**config.mk**
```make
export PLATFORM = asap7
export DESIGN_NAME = rdma_tx_pkt_mux_flat
export DESIGN_NICKNAME = d
export VERILOG_FILES = /design/src/rtl/rdma_tx_pkt_mux_if.sv /design/src/rtl/rdma_tx_pkt_mux.sv /design/src/flat_wrapper.sv
export SDC_FILE = /design/constraint.sdc
export NUM_CORES = 1
export LEC_CHECK = 0
export BUFFER_PORTS_ARGS = -buffer_cell BUFx2_ASAP7_75t_R
export CAP_MARGIN = 15
export CORE_AREA = 1 1 58.3 58.5
export CORNER = WC
export DETAILED_ROUTE_END_ITERATION = 8
export DIE_AREA = 0 0 59.3 59.5
export GPL_ROUTABILITY_DRIVEN = 0
export PLACE_DENSITY = 0.38
export SYNTH_ARGS = -nofsm -noshare
export SYNTH_HDL_FRONTEND = slang
export SYNTH_SLANG_ARGS = --single-unit
```
**constraint.sdc**
```tcl
# times in ps, capacitances in fF
create_clock -name clk -period 480 [get_ports clk]
set_input_delay 72 -clock clk [delete_from_list [all_inputs] [get_ports clk]]
set_output_delay 72 -clock clk [all_outputs]
set_load 2 [all_outputs]
```
**src/rtl/rdma_tx_pkt_mux_if.sv**
```systemverilog
// AXI4-Stream bundle used on every port of the RDMA TX packet mux.
// master drives data/valid and samples ready; slave is the mirror image.
interface rdma_tx_pkt_mux_if #(
  parameter int DATA_WIDTH = 512,
  parameter int KEEP_WIDTH = DATA_WIDTH / 8,
  parameter int USER_WIDTH = 1
);
  logic [DATA_WIDTH-1:0] tdata;
  logic [KEEP_WIDTH-1:0] tkeep;
  logic                  tlast;
  logic [USER_WIDTH-1:0] tuser;
  logic                  tvalid;
  logic                  tready;

  modport master (output tdata, output tkeep, output tlast, output tuser, output tvalid, input tready);
  modport slave  (input tdata, input tkeep, input tlast, input tuser, input tvalid, output tready);
endinterface

```
**src/rtl/rdma_tx_pkt_mux.sv**
```systemverilog
// RDMA TX packet mux: merges the RoCE (ERNIC) and non-RoCE (host stack) TX
// streams into one registered AXI4-Stream toward the CMAC TX port.
// Arbitration is per packet; a packet, once started, owns the output until
// its tlast beat is accepted.
// Optional build macro RDMA_TX_MUX_STATS_EN adds packet and stall counters.
module rdma_tx_pkt_mux #(
  parameter int DATA_WIDTH    = 512,
  parameter int KEEP_WIDTH    = DATA_WIDTH / 8,
  parameter int USER_WIDTH    = 1,
  parameter int ROCE_PRIORITY = 0
) (
  input logic               clk,
  input logic               rst,
  rdma_tx_pkt_mux_if.slave  roce_s_axis,
  rdma_tx_pkt_mux_if.slave  non_roce_s_axis,
  rdma_tx_pkt_mux_if.master m_axis
`ifdef RDMA_TX_MUX_STATS_EN
  ,
  output logic [31:0]       stat_roce_pkts,
  output logic [31:0]       stat_non_roce_pkts,
  output logic [31:0]       stat_roce_stall
`endif
);

  typedef enum logic [1:0] {
    S_IDLE     = 2'd0,
    S_ROCE     = 2'd1,
    S_NON_ROCE = 2'd2
  } state_t;

  state_t                state_q, state_d;
  logic                  rr_non_q, rr_non_d;   // 1: non-RoCE wins the next tie
  logic                  tvalid_q, tvalid_d;
  logic [DATA_WIDTH-1:0] tdata_q, tdata_d;
  logic [KEEP_WIDTH-1:0] tkeep_q, tkeep_d;
  logic                  tlast_q, tlast_d;
  logic [USER_WIDTH-1:0] tuser_q, tuser_d;

  logic out_free;
  logic grant_roce, grant_non;
  logic acc_roce, acc_non;

  // Grant: locked input while mid-packet, otherwise decided from current requests.
  always_comb begin
    grant_roce = 1'b0;
    grant_non  = 1'b0;
    case (state_q)
      S_ROCE:     grant_roce = 1'b1;
      S_NON_ROCE: grant_non  = 1'b1;
      default: begin
        if (roce_s_axis.tvalid && non_roce_s_axis.tvalid) begin
          if ((ROCE_PRIORITY != 0) || !rr_non_q) grant_roce = 1'b1;
          else                                   grant_non  = 1'b1;
        end else begin
          grant_roce = roce_s_axis.tvalid;
          grant_non  = non_roce_s_axis.tvalid;
        end
      end
    endcase
  end

  // The output register can take a beat when empty or draining this cycle.
  assign out_free               = !tvalid_q || m_axis.tready;
  assign roce_s_axis.tready     = !rst && out_free && grant_roce;
  assign non_roce_s_axis.tready = !rst && out_free && grant_non;
  assign acc_roce               = roce_s_axis.tvalid && roce_s_axis.tready;
  assign acc_non                = non_roce_s_axis.tvalid && non_roce_s_axis.tready;

  // Next state, round-robin pointer and output register load/drain.
  always_comb begin
    state_d  = (state_q == S_ROCE || state_q == S_NON_ROCE) ? state_q : S_IDLE;
    rr_non_d = rr_non_q;
    tvalid_d = tvalid_q && !m_axis.tready;
    tdata_d  = tdata_q;
    tkeep_d  = tkeep_q;
    tlast_d  = tlast_q;
    tuser_d  = tuser_q;
    if (acc_roce) begin
      tvalid_d = 1'b1;
      tdata_d  = roce_s_axis.tdata;
      tkeep_d  = roce_s_axis.tkeep;
      tlast_d  = roce_s_axis.tlast;
      tuser_d  = roce_s_axis.tuser;
      if (roce_s_axis.tlast) begin
        state_d  = S_IDLE;
        rr_non_d = 1'b1;
      end else begin
        state_d  = S_ROCE;
      end
    end else if (acc_non) begin
      tvalid_d = 1'b1;
      tdata_d  = non_roce_s_axis.tdata;
      tkeep_d  = non_roce_s_axis.tkeep;
      tlast_d  = non_roce_s_axis.tlast;
      tuser_d  = non_roce_s_axis.tuser;
      if (non_roce_s_axis.tlast) begin
        state_d  = S_IDLE;
        rr_non_d = 1'b0;
      end else begin
        state_d  = S_NON_ROCE;
      end
    end
  end

  // State, pointer and output register; reset abandons any partial packet.
  always_ff @(posedge clk) begin
    if (rst) begin
      state_q  <= S_IDLE;
      rr_non_q <= 1'b0;
      tvalid_q <= 1'b0;
      tdata_q  <= '0;
      tkeep_q  <= '0;
      tlast_q  <= 1'b0;
      tuser_q  <= '0;
    end else begin
      state_q  <= state_d;
      rr_non_q <= rr_non_d;
      tvalid_q <= tvalid_d;
      tdata_q  <= tdata_d;
      tkeep_q  <= tkeep_d;
      tlast_q  <= tlast_d;
      tuser_q  <= tuser_d;
    end
  end

  assign m_axis.tvalid = tvalid_q;
  assign m_axis.tdata  = tdata_q;
  assign m_axis.tkeep  = tkeep_q;
  assign m_axis.tlast  = tlast_q;
  assign m_axis.tuser  = tuser_q;

`ifdef RDMA_TX_MUX_STATS_EN
  logic [31:0] stat_roce_pkts_q, stat_roce_pkts_d;
  logic [31:0] stat_non_roce_pkts_q, stat_non_roce_pkts_d;
  logic [31:0] stat_roce_stall_q, stat_roce_stall_d;

  // Packet counters wrap; the RoCE stall counter saturates.
  always_comb begin
    stat_roce_pkts_d     = stat_roce_pkts_q;
    stat_non_roce_pkts_d = stat_non_roce_pkts_q;
    stat_roce_stall_d    = stat_roce_stall_q;
    if (acc_roce && roce_s_axis.tlast)        stat_roce_pkts_d     = stat_roce_pkts_q + 32'd1;
    if (acc_non && non_roce_s_axis.tlast)     stat_non_roce_pkts_d = stat_non_roce_pkts_q + 32'd1;
    if (roce_s_axis.tvalid && !roce_s_axis.tready && (stat_roce_stall_q != 32'hFFFF_FFFF))
      stat_roce_stall_d = stat_roce_stall_q + 32'd1;
  end

  // Statistics registers.
  always_ff @(posedge clk) begin
    if (rst) begin
      stat_roce_pkts_q     <= '0;
      stat_non_roce_pkts_q <= '0;
      stat_roce_stall_q    <= '0;
    end else begin
      stat_roce_pkts_q     <= stat_roce_pkts_d;
      stat_non_roce_pkts_q <= stat_non_roce_pkts_d;
      stat_roce_stall_q    <= stat_roce_stall_d;
    end
  end

  assign stat_roce_pkts     = stat_roce_pkts_q;
  assign stat_non_roce_pkts = stat_non_roce_pkts_q;
  assign stat_roce_stall    = stat_roce_stall_q;
`endif

endmodule

```
**src/flat_wrapper.sv**
```systemverilog
// flat-port wrapper written by rule: the top's interface ports become plain ports
module rdma_tx_pkt_mux_flat 
#(
  parameter int DATA_WIDTH    = 512,
  parameter int KEEP_WIDTH    = DATA_WIDTH / 8,
  parameter int USER_WIDTH    = 1,
  parameter int ROCE_PRIORITY = 0
)
  (clk, rst, roce_s_axis_tdata, roce_s_axis_tkeep, roce_s_axis_tlast, roce_s_axis_tuser, roce_s_axis_tvalid, roce_s_axis_tready, non_roce_s_axis_tdata, non_roce_s_axis_tkeep, non_roce_s_axis_tlast, non_roce_s_axis_tuser, non_roce_s_axis_tvalid, non_roce_s_axis_tready, m_axis_tdata, m_axis_tkeep, m_axis_tlast, m_axis_tuser, m_axis_tvalid, m_axis_tready);
  rdma_tx_pkt_mux_if #(.DATA_WIDTH(DATA_WIDTH), .KEEP_WIDTH(KEEP_WIDTH), .USER_WIDTH(USER_WIDTH)) roce_s_axis_i ();
  rdma_tx_pkt_mux_if #(.DATA_WIDTH(DATA_WIDTH), .KEEP_WIDTH(KEEP_WIDTH), .USER_WIDTH(USER_WIDTH)) non_roce_s_axis_i ();
  rdma_tx_pkt_mux_if #(.DATA_WIDTH(DATA_WIDTH), .KEEP_WIDTH(KEEP_WIDTH), .USER_WIDTH(USER_WIDTH)) m_axis_i ();
  input logic clk;
  input logic rst;
  input wire logic [$bits(roce_s_axis_i.tdata)-1:0] roce_s_axis_tdata;
  input wire logic [$bits(roce_s_axis_i.tkeep)-1:0] roce_s_axis_tkeep;
  input wire logic [$bits(roce_s_axis_i.tlast)-1:0] roce_s_axis_tlast;
  input wire logic [$bits(roce_s_axis_i.tuser)-1:0] roce_s_axis_tuser;
  input wire logic [$bits(roce_s_axis_i.tvalid)-1:0] roce_s_axis_tvalid;
  output wire logic [$bits(roce_s_axis_i.tready)-1:0] roce_s_axis_tready;
  input wire logic [$bits(non_roce_s_axis_i.tdata)-1:0] non_roce_s_axis_tdata;
  input wire logic [$bits(non_roce_s_axis_i.tkeep)-1:0] non_roce_s_axis_tkeep;
  input wire logic [$bits(non_roce_s_axis_i.tlast)-1:0] non_roce_s_axis_tlast;
  input wire logic [$bits(non_roce_s_axis_i.tuser)-1:0] non_roce_s_axis_tuser;
  input wire logic [$bits(non_roce_s_axis_i.tvalid)-1:0] non_roce_s_axis_tvalid;
  output wire logic [$bits(non_roce_s_axis_i.tready)-1:0] non_roce_s_axis_tready;
  output wire logic [$bits(m_axis_i.tdata)-1:0] m_axis_tdata;
  output wire logic [$bits(m_axis_i.tkeep)-1:0] m_axis_tkeep;
  output wire logic [$bits(m_axis_i.tlast)-1:0] m_axis_tlast;
  output wire logic [$bits(m_axis_i.tuser)-1:0] m_axis_tuser;
  output wire logic [$bits(m_axis_i.tvalid)-1:0] m_axis_tvalid;
  input wire logic [$bits(m_axis_i.tready)-1:0] m_axis_tready;
  assign roce_s_axis_i.tdata = roce_s_axis_tdata;
  assign roce_s_axis_i.tkeep = roce_s_axis_tkeep;
  assign roce_s_axis_i.tlast = roce_s_axis_tlast;
  assign roce_s_axis_i.tuser = roce_s_axis_tuser;
  assign roce_s_axis_i.tvalid = roce_s_axis_tvalid;
  assign roce_s_axis_tready = roce_s_axis_i.tready;
  assign non_roce_s_axis_i.tdata = non_roce_s_axis_tdata;
  assign non_roce_s_axis_i.tkeep = non_roce_s_axis_tkeep;
  assign non_roce_s_axis_i.tlast = non_roce_s_axis_tlast;
  assign non_roce_s_axis_i.tuser = non_roce_s_axis_tuser;
  assign non_roce_s_axis_i.tvalid = non_roce_s_axis_tvalid;
  assign non_roce_s_axis_tready = non_roce_s_axis_i.tready;
  assign m_axis_tdata = m_axis_i.tdata;
  assign m_axis_tkeep = m_axis_i.tkeep;
  assign m_axis_tlast = m_axis_i.tlast;
  assign m_axis_tuser = m_axis_i.tuser;
  assign m_axis_tvalid = m_axis_i.tvalid;
  assign m_axis_i.tready = m_axis_tready;
  rdma_tx_pkt_mux #(.DATA_WIDTH(DATA_WIDTH), .KEEP_WIDTH(KEEP_WIDTH), .USER_WIDTH(USER_WIDTH), .ROCE_PRIORITY(ROCE_PRIORITY)) u_core (.clk(clk), .rst(rst), .roce_s_axis(roce_s_axis_i), .non_roce_s_axis(non_roce_s_axis_i), .m_axis(m_axis_i));
endmodule
```
# Word-level counts from Yosys, hierarchy flattened
# Cells that the tools add are included.
[totals] reg_bits=582 input_bits=1161 out_inout_bits=581
[op_classes] eq_ne=4 n_mux=25 reduce_logical=15
[op_table] op="2-to-1 mux 512 bit" n=2
[op_table] op="2-to-1 mux 64 bit" n=2
[op_table] op="2-to-1 mux 1 bit" n=15
[op_table] op="2-to-1 mux 2 bit" n=4
[op_table] op="logical AND 1 bit" n=7
[op_table] op="case mux 1 bit (2 select lines)" n=2
[op_table] op="nonzero test 2 bit" n=2
[op_table] op="zero test 1 bit" n=3
[op_table] op="!= test 3 x 1 -> 1 bit (second input constant)" n=1
[op_table] op="AND reduction 3 bit" n=1
[op_table] op="== test 2 x 1 -> 1 bit (second input constant)" n=1
[op_table] op="== test 2 bit (second input constant)" n=1
[op_table] op="logical OR 1 bit" n=2
[op_table] op="!= test 2 bit (second input constant)" n=1

# Logic depth before layout (Yosys ltp)
# Gate-level depths: netlist of the first run.
[depth] ltp_word=7 mapped_depth=8

# Worst setup path before layout of the first run
# Ideal clock, no wire load.
[synth_timing] kind="register -> register" start="register u_core.tvalid_q (netlist: u_core.m_axis.tvalid)" end="register u_core.tkeep_q[10] (netlist: u_core.m_axis.tkeep[10])" t_arrival_ps=387.2 required_ps=451.8 setup_slack_ps=64.6 stages_incl_launch_ff=9 path_buffers=3 path_cell_list="DFFHQNx1 > NOR2x1 > OR2x2 > AOI221x1 > BUFx3 > BUFx6f > BUFx2 > OA21x2 > OA21x2"
[synth_between] elab_chain_len=6 word_cells_on_any_way=9
[synth_rtl] item="start: declaration" line_no="rdma_tx_pkt_mux.sv:33" text="logic tvalid_q, tvalid_d;"
[synth_rtl] item="start signal: assignment" line_no="rdma_tx_pkt_mux.sv:118" text="tvalid_q <= tvalid_d;"
[synth_rtl] item="zero test 1 bit *" line_no="rdma_tx_pkt_mux.sv:63" text="assign out_free = !tvalid_q || m_axis.tready;"
[synth_rtl] item="logical OR 1 bit *" line_no="rdma_tx_pkt_mux.sv:63"
[synth_rtl] item="logical AND 1 bit *" line_no="rdma_tx_pkt_mux.sv:64, rdma_tx_pkt_mux.sv:65"
[synth_rtl] item="logical AND 1 bit (on tied branches)" line_no="rdma_tx_pkt_mux.sv:64, rdma_tx_pkt_mux.sv:65"
[synth_rtl] item="logical AND 1 bit (on tied branches)" line_no="rdma_tx_pkt_mux.sv:66, rdma_tx_pkt_mux.sv:67"
[synth_rtl] item="2-to-1 mux 64 bit or nonzero test 2 bit (tied branches)"
[synth_rtl] item="end signal: assignment" line_no="rdma_tx_pkt_mux.sv:120" text="tkeep_q <= tkeep_d;"
[synth_rtl] item="end: declaration" line_no="rdma_tx_pkt_mux.sv:35" text="logic [KEEP_WIDTH-1:0] tkeep_q, tkeep_d;"
# Every way passes the cells marked *; elsewhere a longest branch is shown, timed or not.
# A chain may end at the register's enable or synchronous reset.

# Final worst setup path of the first run
[layout_timing] start="register u_core.tvalid_q (netlist: u_core.m_axis.tvalid)" end="register u_core.tdata_q[409] (netlist: u_core.m_axis.tdata[409])"
[layout_between] elab_chain_len=6 word_cells_on_any_way=9
[layout_rtl] item="zero test 1 bit *" line_no="rdma_tx_pkt_mux.sv:63"
[layout_rtl] item="logical OR 1 bit *" line_no="rdma_tx_pkt_mux.sv:63"
[layout_rtl] item="logical AND 1 bit *" line_no="rdma_tx_pkt_mux.sv:64, rdma_tx_pkt_mux.sv:65"
[layout_rtl] item="logical AND 1 bit (on tied branches)" line_no="rdma_tx_pkt_mux.sv:64, rdma_tx_pkt_mux.sv:65"
[layout_rtl] item="logical AND 1 bit (on tied branches)" line_no="rdma_tx_pkt_mux.sv:66, rdma_tx_pkt_mux.sv:67"
[layout_rtl] item="2-to-1 mux 512 bit or nonzero test 2 bit (tied branches)"
[layout_rtl] item="end signal: assignment" line_no="rdma_tx_pkt_mux.sv:119" text="tdata_q <= tdata_d;"
[layout_rtl] item="end: declaration" line_no="rdma_tx_pkt_mux.sv:34" text="logic [DATA_WIDTH-1:0] tdata_q, tdata_d;"
# Marks and branches as above.

==> results of run 1 <==
-- cells in the final DEF, fill, tap and decap left out, drive strengths merged --
cell,netlist,final
BUF,322,3131
OA21,1158,1158
INV,585,593
DFFHQN,582,582
AND2,580,580
AO21,579,579
NOR2,3,3
OR2,3,3
OR3,3,3
AOI21,3,3
CKINVDC,0,3
NAND2,2,2
MAJ,2,2
OAI22,1,1
OAI21,1,1
AO221,1,1
AOI221,1,1
OR4,1,1
AO32,1,1
-- stage by stage --
| stage | hold WS (ps) | power [uW] |
|---|---|---|
| 2_1_floorplan | 63.32 | 2015 |
| 3_3_place_gp | 118.3 | 2438 |
| 3_5_place_dp | 118.3 | 2435 |
| 4_1_cts | 0.004802 | 3867 |
| 5_1_grt | 5.547 | 3963 |
| 6_report | 17.23 | 3846 |
-- report_power, final --
| group | internal, uW | switching, uW |
|---|---|---|
| logic | 662 | 569 |
| registers | 1280 | 27.5 |
| clock network | 815 | 488 |
| total | 2750 | 1080 |
-- what timing repair did --
item | CTS | global route
hold buffers | 1128 | 0
setup buffers | 1 | 1
cloned | 0 | 2
resized for setup | 12 | 37
pin swaps | 4 | 0
setup endpoints to repair | 103 | 404
hold endpoints to repair | 581 | 0
-- cell families after synthesis --
family / count (synthesis) / share of synthesized area (%)
buffers and inverters: 907 / 11.62
adder cells (fa/ha/maj): 2 / 0.05922
AND/OR/NAND/NOR: 592 / 11.69
AO/OA/AOI/OAI: 1745 / 38.34
flip-flops: 582 / 38.29
-- registers in the layout, indices dropped and copies added, names as in the netlist --
register and count:
u_core.m_axis.tlast 1, u_core.rr_non_q 1, u_core.m_axis.tuser 1, u_core.state_q 2, u_core.m_axis.tdata 512, u_core.m_axis.tvalid 1, u_core.m_axis.tkeep 64
-- worst min-delay path, cell delays in order --
cell and delay [ps]:
BUFx2 25, AO21x1 30, OA21x2 35
-- metal layers --
metal  vias up  track usage (%)  routed length [um]
M7           -                0                   0
M6          10          0.08461                  35
M5          32            4.758                2566
M4        1235            6.520                4356
M3        3663            16.20               11630
M2       26120            19.85               10740
M1       17940                -                   -
-- worst max path at each step --
| stage | from | end | cells after the start |
|---|---|---|---|
| 2_1_floorplan | u_core.m_axis.tvalid | u_core.m_axis.tkeep[10] | 8 |
| 3_3_place_gp | m_axis_tready | u_core.m_axis.tdata[327] | 8 |
| 3_5_place_dp | roce_s_axis_tvalid | u_core.m_axis.tdata[285] | 8 |
| 4_1_cts | u_core.m_axis.tvalid | u_core.m_axis.tdata[324] | 7 |
| 5_1_grt | u_core.m_axis.tvalid | u_core.m_axis.tdata[324] | 7 |
| 6_report | u_core.m_axis.tvalid | u_core.m_axis.tdata[409] | 7 |
-- layout make-up --
class	count	area, um^2	area share (%)
repair buffers	3067	232.7	33.59
multi-input cells	2339	222.5	32.10
flip-flops and latches	582	169.7	24.49
inverters	585	25.65	3.701
clock buffers	64	22.00	3.175
well taps	638	18.60	2.685
clock inverters	11	1.808	0.2609
==> results.md, run 1 <==
* Worst Clk Skew at 14.81 ps
* Die Width at 59.30 um
* Final setup violation count at 98
* I/O Pins at 1742
* Bufs and invs on worst path at 2
* Setup TNS at -396.7 ps
* Number of H-tree levels at 2
* Worst endpoint required time at 586 ps
* Die H at 59.50 um
* FMAX at 2013 MHz
* Total power per unit cell area at 5549 nW/um^2
* Unrepaired setup endpoints after global routing: yes
* Critical Path Start Type: flop
* Vias/cell at 6.726
* Synth area leader: DFFHQNx1
* Fin crit period at 496.8 ps
* Library cells used by synthesis at 23
* Cells after Synth at 3828
* Starting density of the core at 13.53%
* Layout area overhead at 56.36%
* FILL cells at 14910
* Largest net degree at the start of global routing at 82
* Maximum vdd drop at 2662 uV
* Number of buffers created by CTS at 42
* Period utilisation layout at 103.5%
* Row cnt at between 200 and 250
* Routed len/inst at between 4 and 5 um
* Class of the worst hold path: in2reg
* P_leak at 9.229 uW
* First-pass GRT wire length at around 38000 um
* Slew Viols, Final at 0
* CTS tree: built
* Setup crit end kind: flop
* CP Data Arrival Time at 603 ps
* Number of max-cap violations at 0
* CP max-delay cell: DFFHQNx1
* Most used DFF post-synth: DFFHQNx1
* Final Instance Area at slightly below 700 um^2
* Most common cell in the netlist: OA21x2
* Final std cells w/o fill at 7286
* Worst reg2reg path depth at 7
* Final setup margin at -16.80 ps
* Post-Syn Area at 443.2 um^2
* Syn. warnings at 1
* CP Cell Sequence: NOR2x1 -> OR3x1 -> AOI21x1 -> BUFx6f -> BUFx2 -> AO21x1 -> OA21x2
* Top cell type's share of synthesized area at 38.29%
* Post-synthesis register bit count at a little under 600
* Max_slew headroom at a little under two fifths
* Ranking of synthesized cells by area: DFFHQNx1 38%, OA21x2 27%, AND2x2 11%
* Status: finished with violations
* Synth top cells by count: 1158 x OA21x2, 584 x INVx1, 582 x DFFHQNx1, 580 x AND2x2, 579 x AO21x1
* Worst-case clock buffer depth at 3
* Source-to-sink clock delay at the later pin of the worst-skew pair at 130 ps
* # nets final at 7778
* Routed WL at 29330 um
* Initial drt markers at 596
* ANT cells at 0
* Clk Tree Root Cell: BUFx16f
* Post-DP HPWL at 24870 um
* Hold EP: u_core.m_axis.tdata[282]
* Min-delay src: roce_s_axis_tdata[282]
* FF-to-FF Start: u_core.m_axis.tvalid
* Worst Max-Slew Pin Slew at 199.9 ps
* Vias in the first global route at 44900
* Seq/Total Area, Yosys at 38.29%
* Largest stage delay, worst path at approximately 83 ps
* DRC Markers at 0
* Crit Path Class: reg2reg
* GRT Util Overall at 9.509%
* First drt pass iteration count at 4
* CTS sink count at 582
* Worst-path clk slew at ~22 ps
* Share of layout cells above drive strength 1 at 73.54%
* Vias at 49000
* Failing checks: setup timing
* Crit-path max FO at 18
* Final cell utilization of the core at 21.15%
* Grt total ovfl at 0
* Mapped Nets at 4989
* Core ar. at 3276 um^2
* Synthesized area per cell at 0.1158 um^2
* Die area at between 3000 and 4000 um^2
* Crit path max-delay family: compound AO/OA/AOI/OAI gates
* Fin. Hold Viols at 0
* R2r setup slk at -17 ps
* RR Endpoint: u_core.m_axis.tdata[409]
* Dpl ws at -19.92 ps
* Final ANT Viol Nets at 0
* Post-DP Area at between 500 and 600 um^2
* Hold path depth at 3
* Port-buffer cells at approximately 1700
* Placed Cells at 6079
* Async S/R FF share, synth at 0%
No activity file was read; power rests on OpenSTA's default activity.
==> run 2, diff against run 1 <==
--- a/config.mk
+++ b/config.mk
@@ -12,7 +12,7 @@
 export DETAILED_ROUTE_END_ITERATION = 8
 export DIE_AREA = 0 0 59.3 59.5
 export GPL_ROUTABILITY_DRIVEN = 0
-export PLACE_DENSITY = 0.38
+export PLACE_DENSITY = 0.43
 export SYNTH_ARGS = -nofsm -noshare
 export SYNTH_HDL_FRONTEND = slang
 export SYNTH_SLANG_ARGS = --single-unit
==> run 2 against run 1 <==
Net effect:
- the flow still finishes with violations (setup timing)
- clock-buffer cell count is 1 higher
- hold slack better by 1.3 ps
- die area stayed put
- core utilization is 0.059 points lower
- critical path depth stayed put
- largest cell class unchanged
- clock skew is 7.3 ps lower
- design area is 0.28% lower
- cell count is 1.1% lower
- critical endpoint is now u_core.m_axis.tdata[353]
==> results.md, run 2 (synthesis results as in run 1) <==
* I/O Pins at 1742
* Psw at between 1000 and 1500 uW
* Maximum vdd drop at 2996 uV
* Internal power at 2819 uW
* Sequential Power Share at 33.4%
* Worst Clk Skew at roughly 7.5 ps
* Share of layout cells above drive strength 1 at 73.25%
* Class of the worst hold path: in2reg
* Largest net degree at the start of global routing at 67
* Max reg flops at 512
* P_leak at just over 9 uW
* Final Instance Area at about 690 um^2
* Max_slew headroom at 54.29%
* FMAX at between 2000 and 2500 MHz
* # nets final at 7697
* Crit path launch: u_core.m_axis.tvalid
* Failing checks: setup timing
* Sw Ratio at 27.66%
* Die Width at 59.30 um
* Vias/cell at 6.821
* Final setup violation count at 5
* Number of max-cap violations at 0
* Die H at 59.50 um
* Source-to-sink clock delay at the later pin of the worst-skew pair at about 120 ps
* Crit Path Class: reg2reg
* Slew Viols, Final at 0
* Fin. Hold Viols at 0
* FILL cells at 14520
* Layout area overhead at 55.93%
* Routed len/inst at 4.073 um
* Worst-path clk slew at around 21 ps
* Unrepaired setup endpoints after global routing: yes
* Vias in the first global route at 44440
* Fin crit period at 481.2 ps
* Post-DP HPWL at 24980 um
* ANT cells at 0
* GRT Util Overall at 9.493%
* Worst Max-Slew Pin Slew at roughly 150 ps
* Clk Tree Root Cell: BUFx16f
* Total power per unit cell area at 5658 nW/um^2
* Number of H-tree levels at 2
* Post-DP Area at 584.5 um^2
* Status: finished with violations
* Period utilisation layout at 100.3%
* Grt total ovfl at 0
* FF-to-FF Start: u_core.m_axis.tvalid
* CP max-delay cell: DFFHQNx1
* CTS tree: built
* Port-buffer cells at 1741
* Routed WL at a little under 30000 um
* Final setup margin at -1.234 ps
* Clock Power Share at 34.9%
* Worst endpoint required time at 598 ps
* Final ANT Viol Nets at 0
* Vias at 49150
* Largest stage delay, worst path at 83 ps
* Most frequent cells in the layout: 2821 x BUFx2, 1158 x OA21x2, 583 x INVx1, 582 x DFFHQNx1, 579 x AND2x2
* CP Cell Sequence: NOR2x1 -> OR2x2 -> AO221x2 -> BUFx6f -> BUFx3 -> AO21x1 -> OA21x2
* Core ar. at 3276 um^2
* Number of buffers created by CTS at 42
* DRC Markers at 0
* Row cnt at roughly 210
* Crit-path max FO at 24
* First drt pass iteration count at 4
* Final std cells w/o fill at 7206
* Initial drt markers at 664
* Setup crit end kind: flop
* CTS sink count at 582
* Placed Cells at 6084
* Critical Path Start Type: flop
* Comb pwr share at 31.7%
* Starting density of the core at 13.53%
* Worst-case clock buffer depth at 3
* Bufs and invs on worst path at 2
* First-pass GRT wire length at between 30000 and 40000 um
* Min-delay src: non_roce_s_axis_tdata[352]
* Crit path max-delay family: compound AO/OA/AOI/OAI gates
* Commonest non-fill, non-tap cell in the layout: BUFx2
* Die area at 3528 um^2
* CP Data Arrival Time at 599 ps
* Setup TNS at -4.206 ps
## run 2: area by class of cell
cell class              count  area (um^2)  area share (%)
repair buffers           2986        229.8           33.25
multi-input cells        2339        222.2           32.15
inverters                 585        25.65           3.711
clock buffers              65        23.69           3.428
well taps                 638        18.60           2.692
clock inverters            11        1.458          0.2110
flip-flops and latches    582        169.7           24.56
## run 2: path summary, 6_finish.rpt
path,slack [ps],end,cells after the start
max,-1,u_core.m_axis.tdata[353],7
min,19,u_core.m_axis.tdata[352],3
max reg2reg,-1,u_core.m_axis.tdata[353],7
min reg2reg,123,u_core.m_axis.tvalid,2
## run 2: repair_timing
action | 4_1_cts | 5_1_grt
gates resized for setup | 8 | 113
setup buffers | 4 | 3
setup endpoints to repair | 202 | 536
pin swaps | 4 | 5
hold endpoints to repair | 579 | 0
hold buffers | 1036 | 0
cloned | 1 | 2
## run 2: power groups by stage
stage	Combinational, uW	Sequential, uW	Clock (uW)
2_1_floorplan	677	1340	0
3_3_place_gp	1090	1340	0
3_5_place_dp	1090	1340	0
4_1_cts	1230	1310	1380
5_1_grt	1290	1310	1420
6_report	1240	1310	1370
## run 2: through the flow
| stage | utilization [%] | setup slack [ps] | hold WS (ps) | power [uW] |
|---|---|---|---|---|
| 6_report | 21.09 | -1.234 | 18.58 | 3910 |
| 3_3_place_gp | 17.84 | -26.58 | 118.0 | 2434 |
| 2_1_floorplan | - | 64.61 | 63.32 | 2015 |
| 3_5_place_dp | 17.84 | -33.10 | 117.9 | 2432 |
| 5_1_grt | 21.09 | -26.45 | 1.245 | 4024 |
| 4_1_cts | 20.94 | -12.81 | 0.02752 | 3917 |
## run 2: layer usage
| metal | vias up | wire length (um) | GRT usage (%) |
|---|---|---|---|
| M7 | - | 0 | 0 |
| M6 | 10 | 63 | 0.1744 |
| M5 | 20 | 2186 | 4.008 |
| M4 | 1228 | 4556 | 6.713 |
| M3 | 3981 | 12070 | 16.94 |
| M2 | 26130 | 10480 | 19.31 |
| M1 | 17780 | - | - |
## run 2: worst reg2reg max path, stage by stage, from the launching register on
cell and delay (ps):
DFFHQNx1 83, NOR2x1 33, OR2x2 49, AO221x2 64, BUFx6f 38, BUFx3 91, AO21x1 75, OA21x2 45
==> run 3, diff against run 2 <==
--- a/config.mk
+++ b/config.mk
@@ -7,10 +7,10 @@
 export LEC_CHECK = 0
 export BUFFER_PORTS_ARGS = -buffer_cell BUFx2_ASAP7_75t_R
 export CAP_MARGIN = 15
-export CORE_AREA = 1 1 58.3 58.5
+export CORE_AREA = 1 1 59.3 59.5
 export CORNER = WC
 export DETAILED_ROUTE_END_ITERATION = 8
-export DIE_AREA = 0 0 59.3 59.5
+export DIE_AREA = 0 0 60.3 60.5
 export GPL_ROUTABILITY_DRIVEN = 0
 export PLACE_DENSITY = 0.43
 export SYNTH_ARGS = -nofsm -noshare
==> run 3 against run 2 <==
Net effect:
- the run still ends with setup timing unresolved
- flip-flop and latch count did not move
- total power rose by 0.50%
- critical path depth rose by 2
- first-iteration DRC count down 8.3%
- sequential power about the same
- register-to-register slack worse by 44 ps
- combinational power up 7%
- global-route usage about the same
- die area rose by 3.4%
- largest cell class unchanged
==> results.md, run 3 (synthesis results as in run 1) <==
* Vias in the first global route at 45610
* Crit-path max FO at 40
* Critical Path Start Type: flop
* Layout area overhead at 63.20%
* R2r setup slk at -45 ps
* Worst Max-Slew Pin Slew at 186.0 ps
* First-pass GRT wire length at 38890 um
* Unrepaired setup endpoints after global routing: yes
* Largest stage delay, worst path at 91 ps
* CP Cell Sequence: NOR2x2 -> OR3x1 -> BUFx3 -> AO21x2 -> BUFx6f -> BUFx12f -> BUFx12f -> AND2x2 -> OA21x2
* Vias/cell at 6.839
* Starting density of the core at 13.04%
* M2 wire length at ~11000 um
* Max reg flops at 512
* Placed Cells at 6097
* Routed WL at 30580 um
* Crit path max-delay family: buffers and inverters
* Footprint of the multi-input gates at 225.2 um^2
* M3 wire len at 12840 um
* Wire length on M4 at around 4600 um
* Status: finished with violations
* Final setup margin at -44.99 ps
* CTS tree: built
* Fin crit period at 525.0 ps
* Slew Viols, Final at 0
* I/O Pins at 1742
* Maximum vdd drop at around 2800 uV
* Most frequent cells in the layout: 2980 x BUFx2, 1158 x OA21x2, 583 x INVx1, 582 x DFFHQNx1, 561 x AO21x1
* Internal power at 2809 uW
* Port-buffer cells at 1741
* Grt total ovfl at 0
* Hold EP: u_core.m_axis.tdata[131]
* Total Power at 3930 uW
* Final setup violation count at 523
* Number of max-cap violations at 0
* Sw Ratio at between 20% and 30%
* Class of the worst hold path: in2reg
* GRT Util Overall at 9.486%
* Worst-case clock buffer depth at 3
* CP max-delay cell: DFFHQNx1
* Sequential Power Share at 33.2%
* Die Width at 60.30 um
* Die H at 60.50 um
* Bufs and invs on worst path at 4
* Die area at 3648 um^2
* CTS sink count at 582
* First drt pass iteration count at 7
* Number of buffers created by CTS at 42
* FILL cells at about 15000
* Final cell utilization of the core at 21.28%
* FMAX at 1905 MHz
* Cell mode on critical path: BUFx12f
* Psw at 1111 uW
* Number of H-tree levels at 2
* Worst endpoint required time at approximately 600 ps
* Core ar. at 3398 um^2
* P_leak at a little under 10 uW
* Failing checks: setup timing
* Row cnt at 216
* Hold path depth at 3
* Worst-path clk slew at 21 ps
* Largest net degree at the start of global routing at between 50 and 60
* Post-DP Area at 585.2 um^2
* RR Endpoint: u_core.m_axis.tdata[133]
* Post-DP HPWL at 25390 um
* Register area at 169.7 um^2
* # nets final at roughly 7900
* CP Data Arrival Time at 640 ps
* Final Instance Area at around 720 um^2
* Clk Tree Root Cell: BUFx16f
* Total power per unit cell area at 5433 nW/um^2
* DRC Markers at 0
* Worst reg2reg path depth at 9
* ANT cells at 0
* Routed len/inst at 4.102 um
* Initial drt markers at 609
* Source-to-sink clock delay at the later pin of the worst-skew pair at 137 ps
* Clock Power Share at around a third
* Setup crit end kind: flop
* FF-to-FF Start: u_core.m_axis.tvalid
* Share of layout cells above drive strength 1 at 74.46%
* Commonest non-fill, non-tap cell in the layout: BUFx2
* Comb pwr share at 33.8%
* Period utilisation layout at 109.4%
* Fin. Hold Viols at 0
* Final std cells w/o fill at 7455
* Min-delay src: roce_s_axis_tdata[131]
* Final ANT Viol Nets at 0
* Vias at 50990
* Crit Path Class: reg2reg
* Worst Clk Skew at 20.81 ps
* Max_slew headroom at a little over two fifths
[run 3: area by class of cell]
type                            instances  area share (%)
Clock buffer                           67           3.046
Clock inverter                          9          0.1633
Inverter                              585           3.546
Multi-Input combinational cell       2339           31.13
Sequential cell                       582           23.46
Tap cell                              650           2.621
Timing Repair Buffer                 3223           36.03
[run 3: worst max-delay path by stage]
stage	startpoint	end	cells after the start
final	u_core.m_axis.tvalid	u_core.m_axis.tdata[133]	9
after floorplan	u_core.m_axis.tvalid	u_core.m_axis.tkeep[10]	8
after global placement	roce_s_axis_tvalid	u_core.m_axis.tkeep[36]	10
after detailed placement	roce_s_axis_tvalid	u_core.m_axis.tkeep[36]	10
after global routing	u_core.m_axis.tvalid	u_core.m_axis.tdata[133]	9
after CTS	u_core.rr_non_q	roce_s_axis_tready	5
[run 3: timing repair]
action / CTS / global route
gates cloned: 18 / 21
endpoints found under the setup margin: 460 / 580
hold buffers: 1191 / 3
pin swaps: 48 / 39
resized for setup: 178 / 201
setup buffers: 23 / 32
endpoints found under the hold margin: 579 / 3
[run 3: metal layers]
layer  up-vias  GRT usage [%]  share of wire, %
M6           2        0.06728             0.072
M2       27510          19.79                36
M5          24          3.881               7.0
M7           -              0                 0
M4        1195          5.990                15
M1       18260              -                 -
M3        4002          17.24                42
[run 3: per-stage QoR]
| stage | TNS [ps] | hold slack (ps) | worst slack, ps |
|---|---|---|---|
| detailed placement | -20794 | 118.4 | -62.35 |
| global route | -18597 | 0.3167 | -59.64 |
| CTS | -8397 | 0.02162 | -42.19 |
| finish | -7947 | 15.59 | -44.99 |
| global placement | -22000 | 119.8 | -62.56 |
| floorplan | 0 | 63.32 | 64.61 |
[run 3: worst register-to-register path, delay by kind of cell, from the launching register on]
family,cells,stage delay (ps)
and+or+nand+nor,3,155
DFF,1,91
buffers and inverters,4,180
AOI/OAI and AO/OA,2,87
[run 3: power groups by stage]
stage / Clock, uW / Combinational, uW / Sequential [uW]
floorplan: 0 / 677 / 1340
global placement: 0 / 1100 / 1340
detailed placement: 0 / 1100 / 1340
CTS: 1310 / 1300 / 1310
global route: 1350 / 1390 / 1310
finish: 1300 / 1330 / 1310
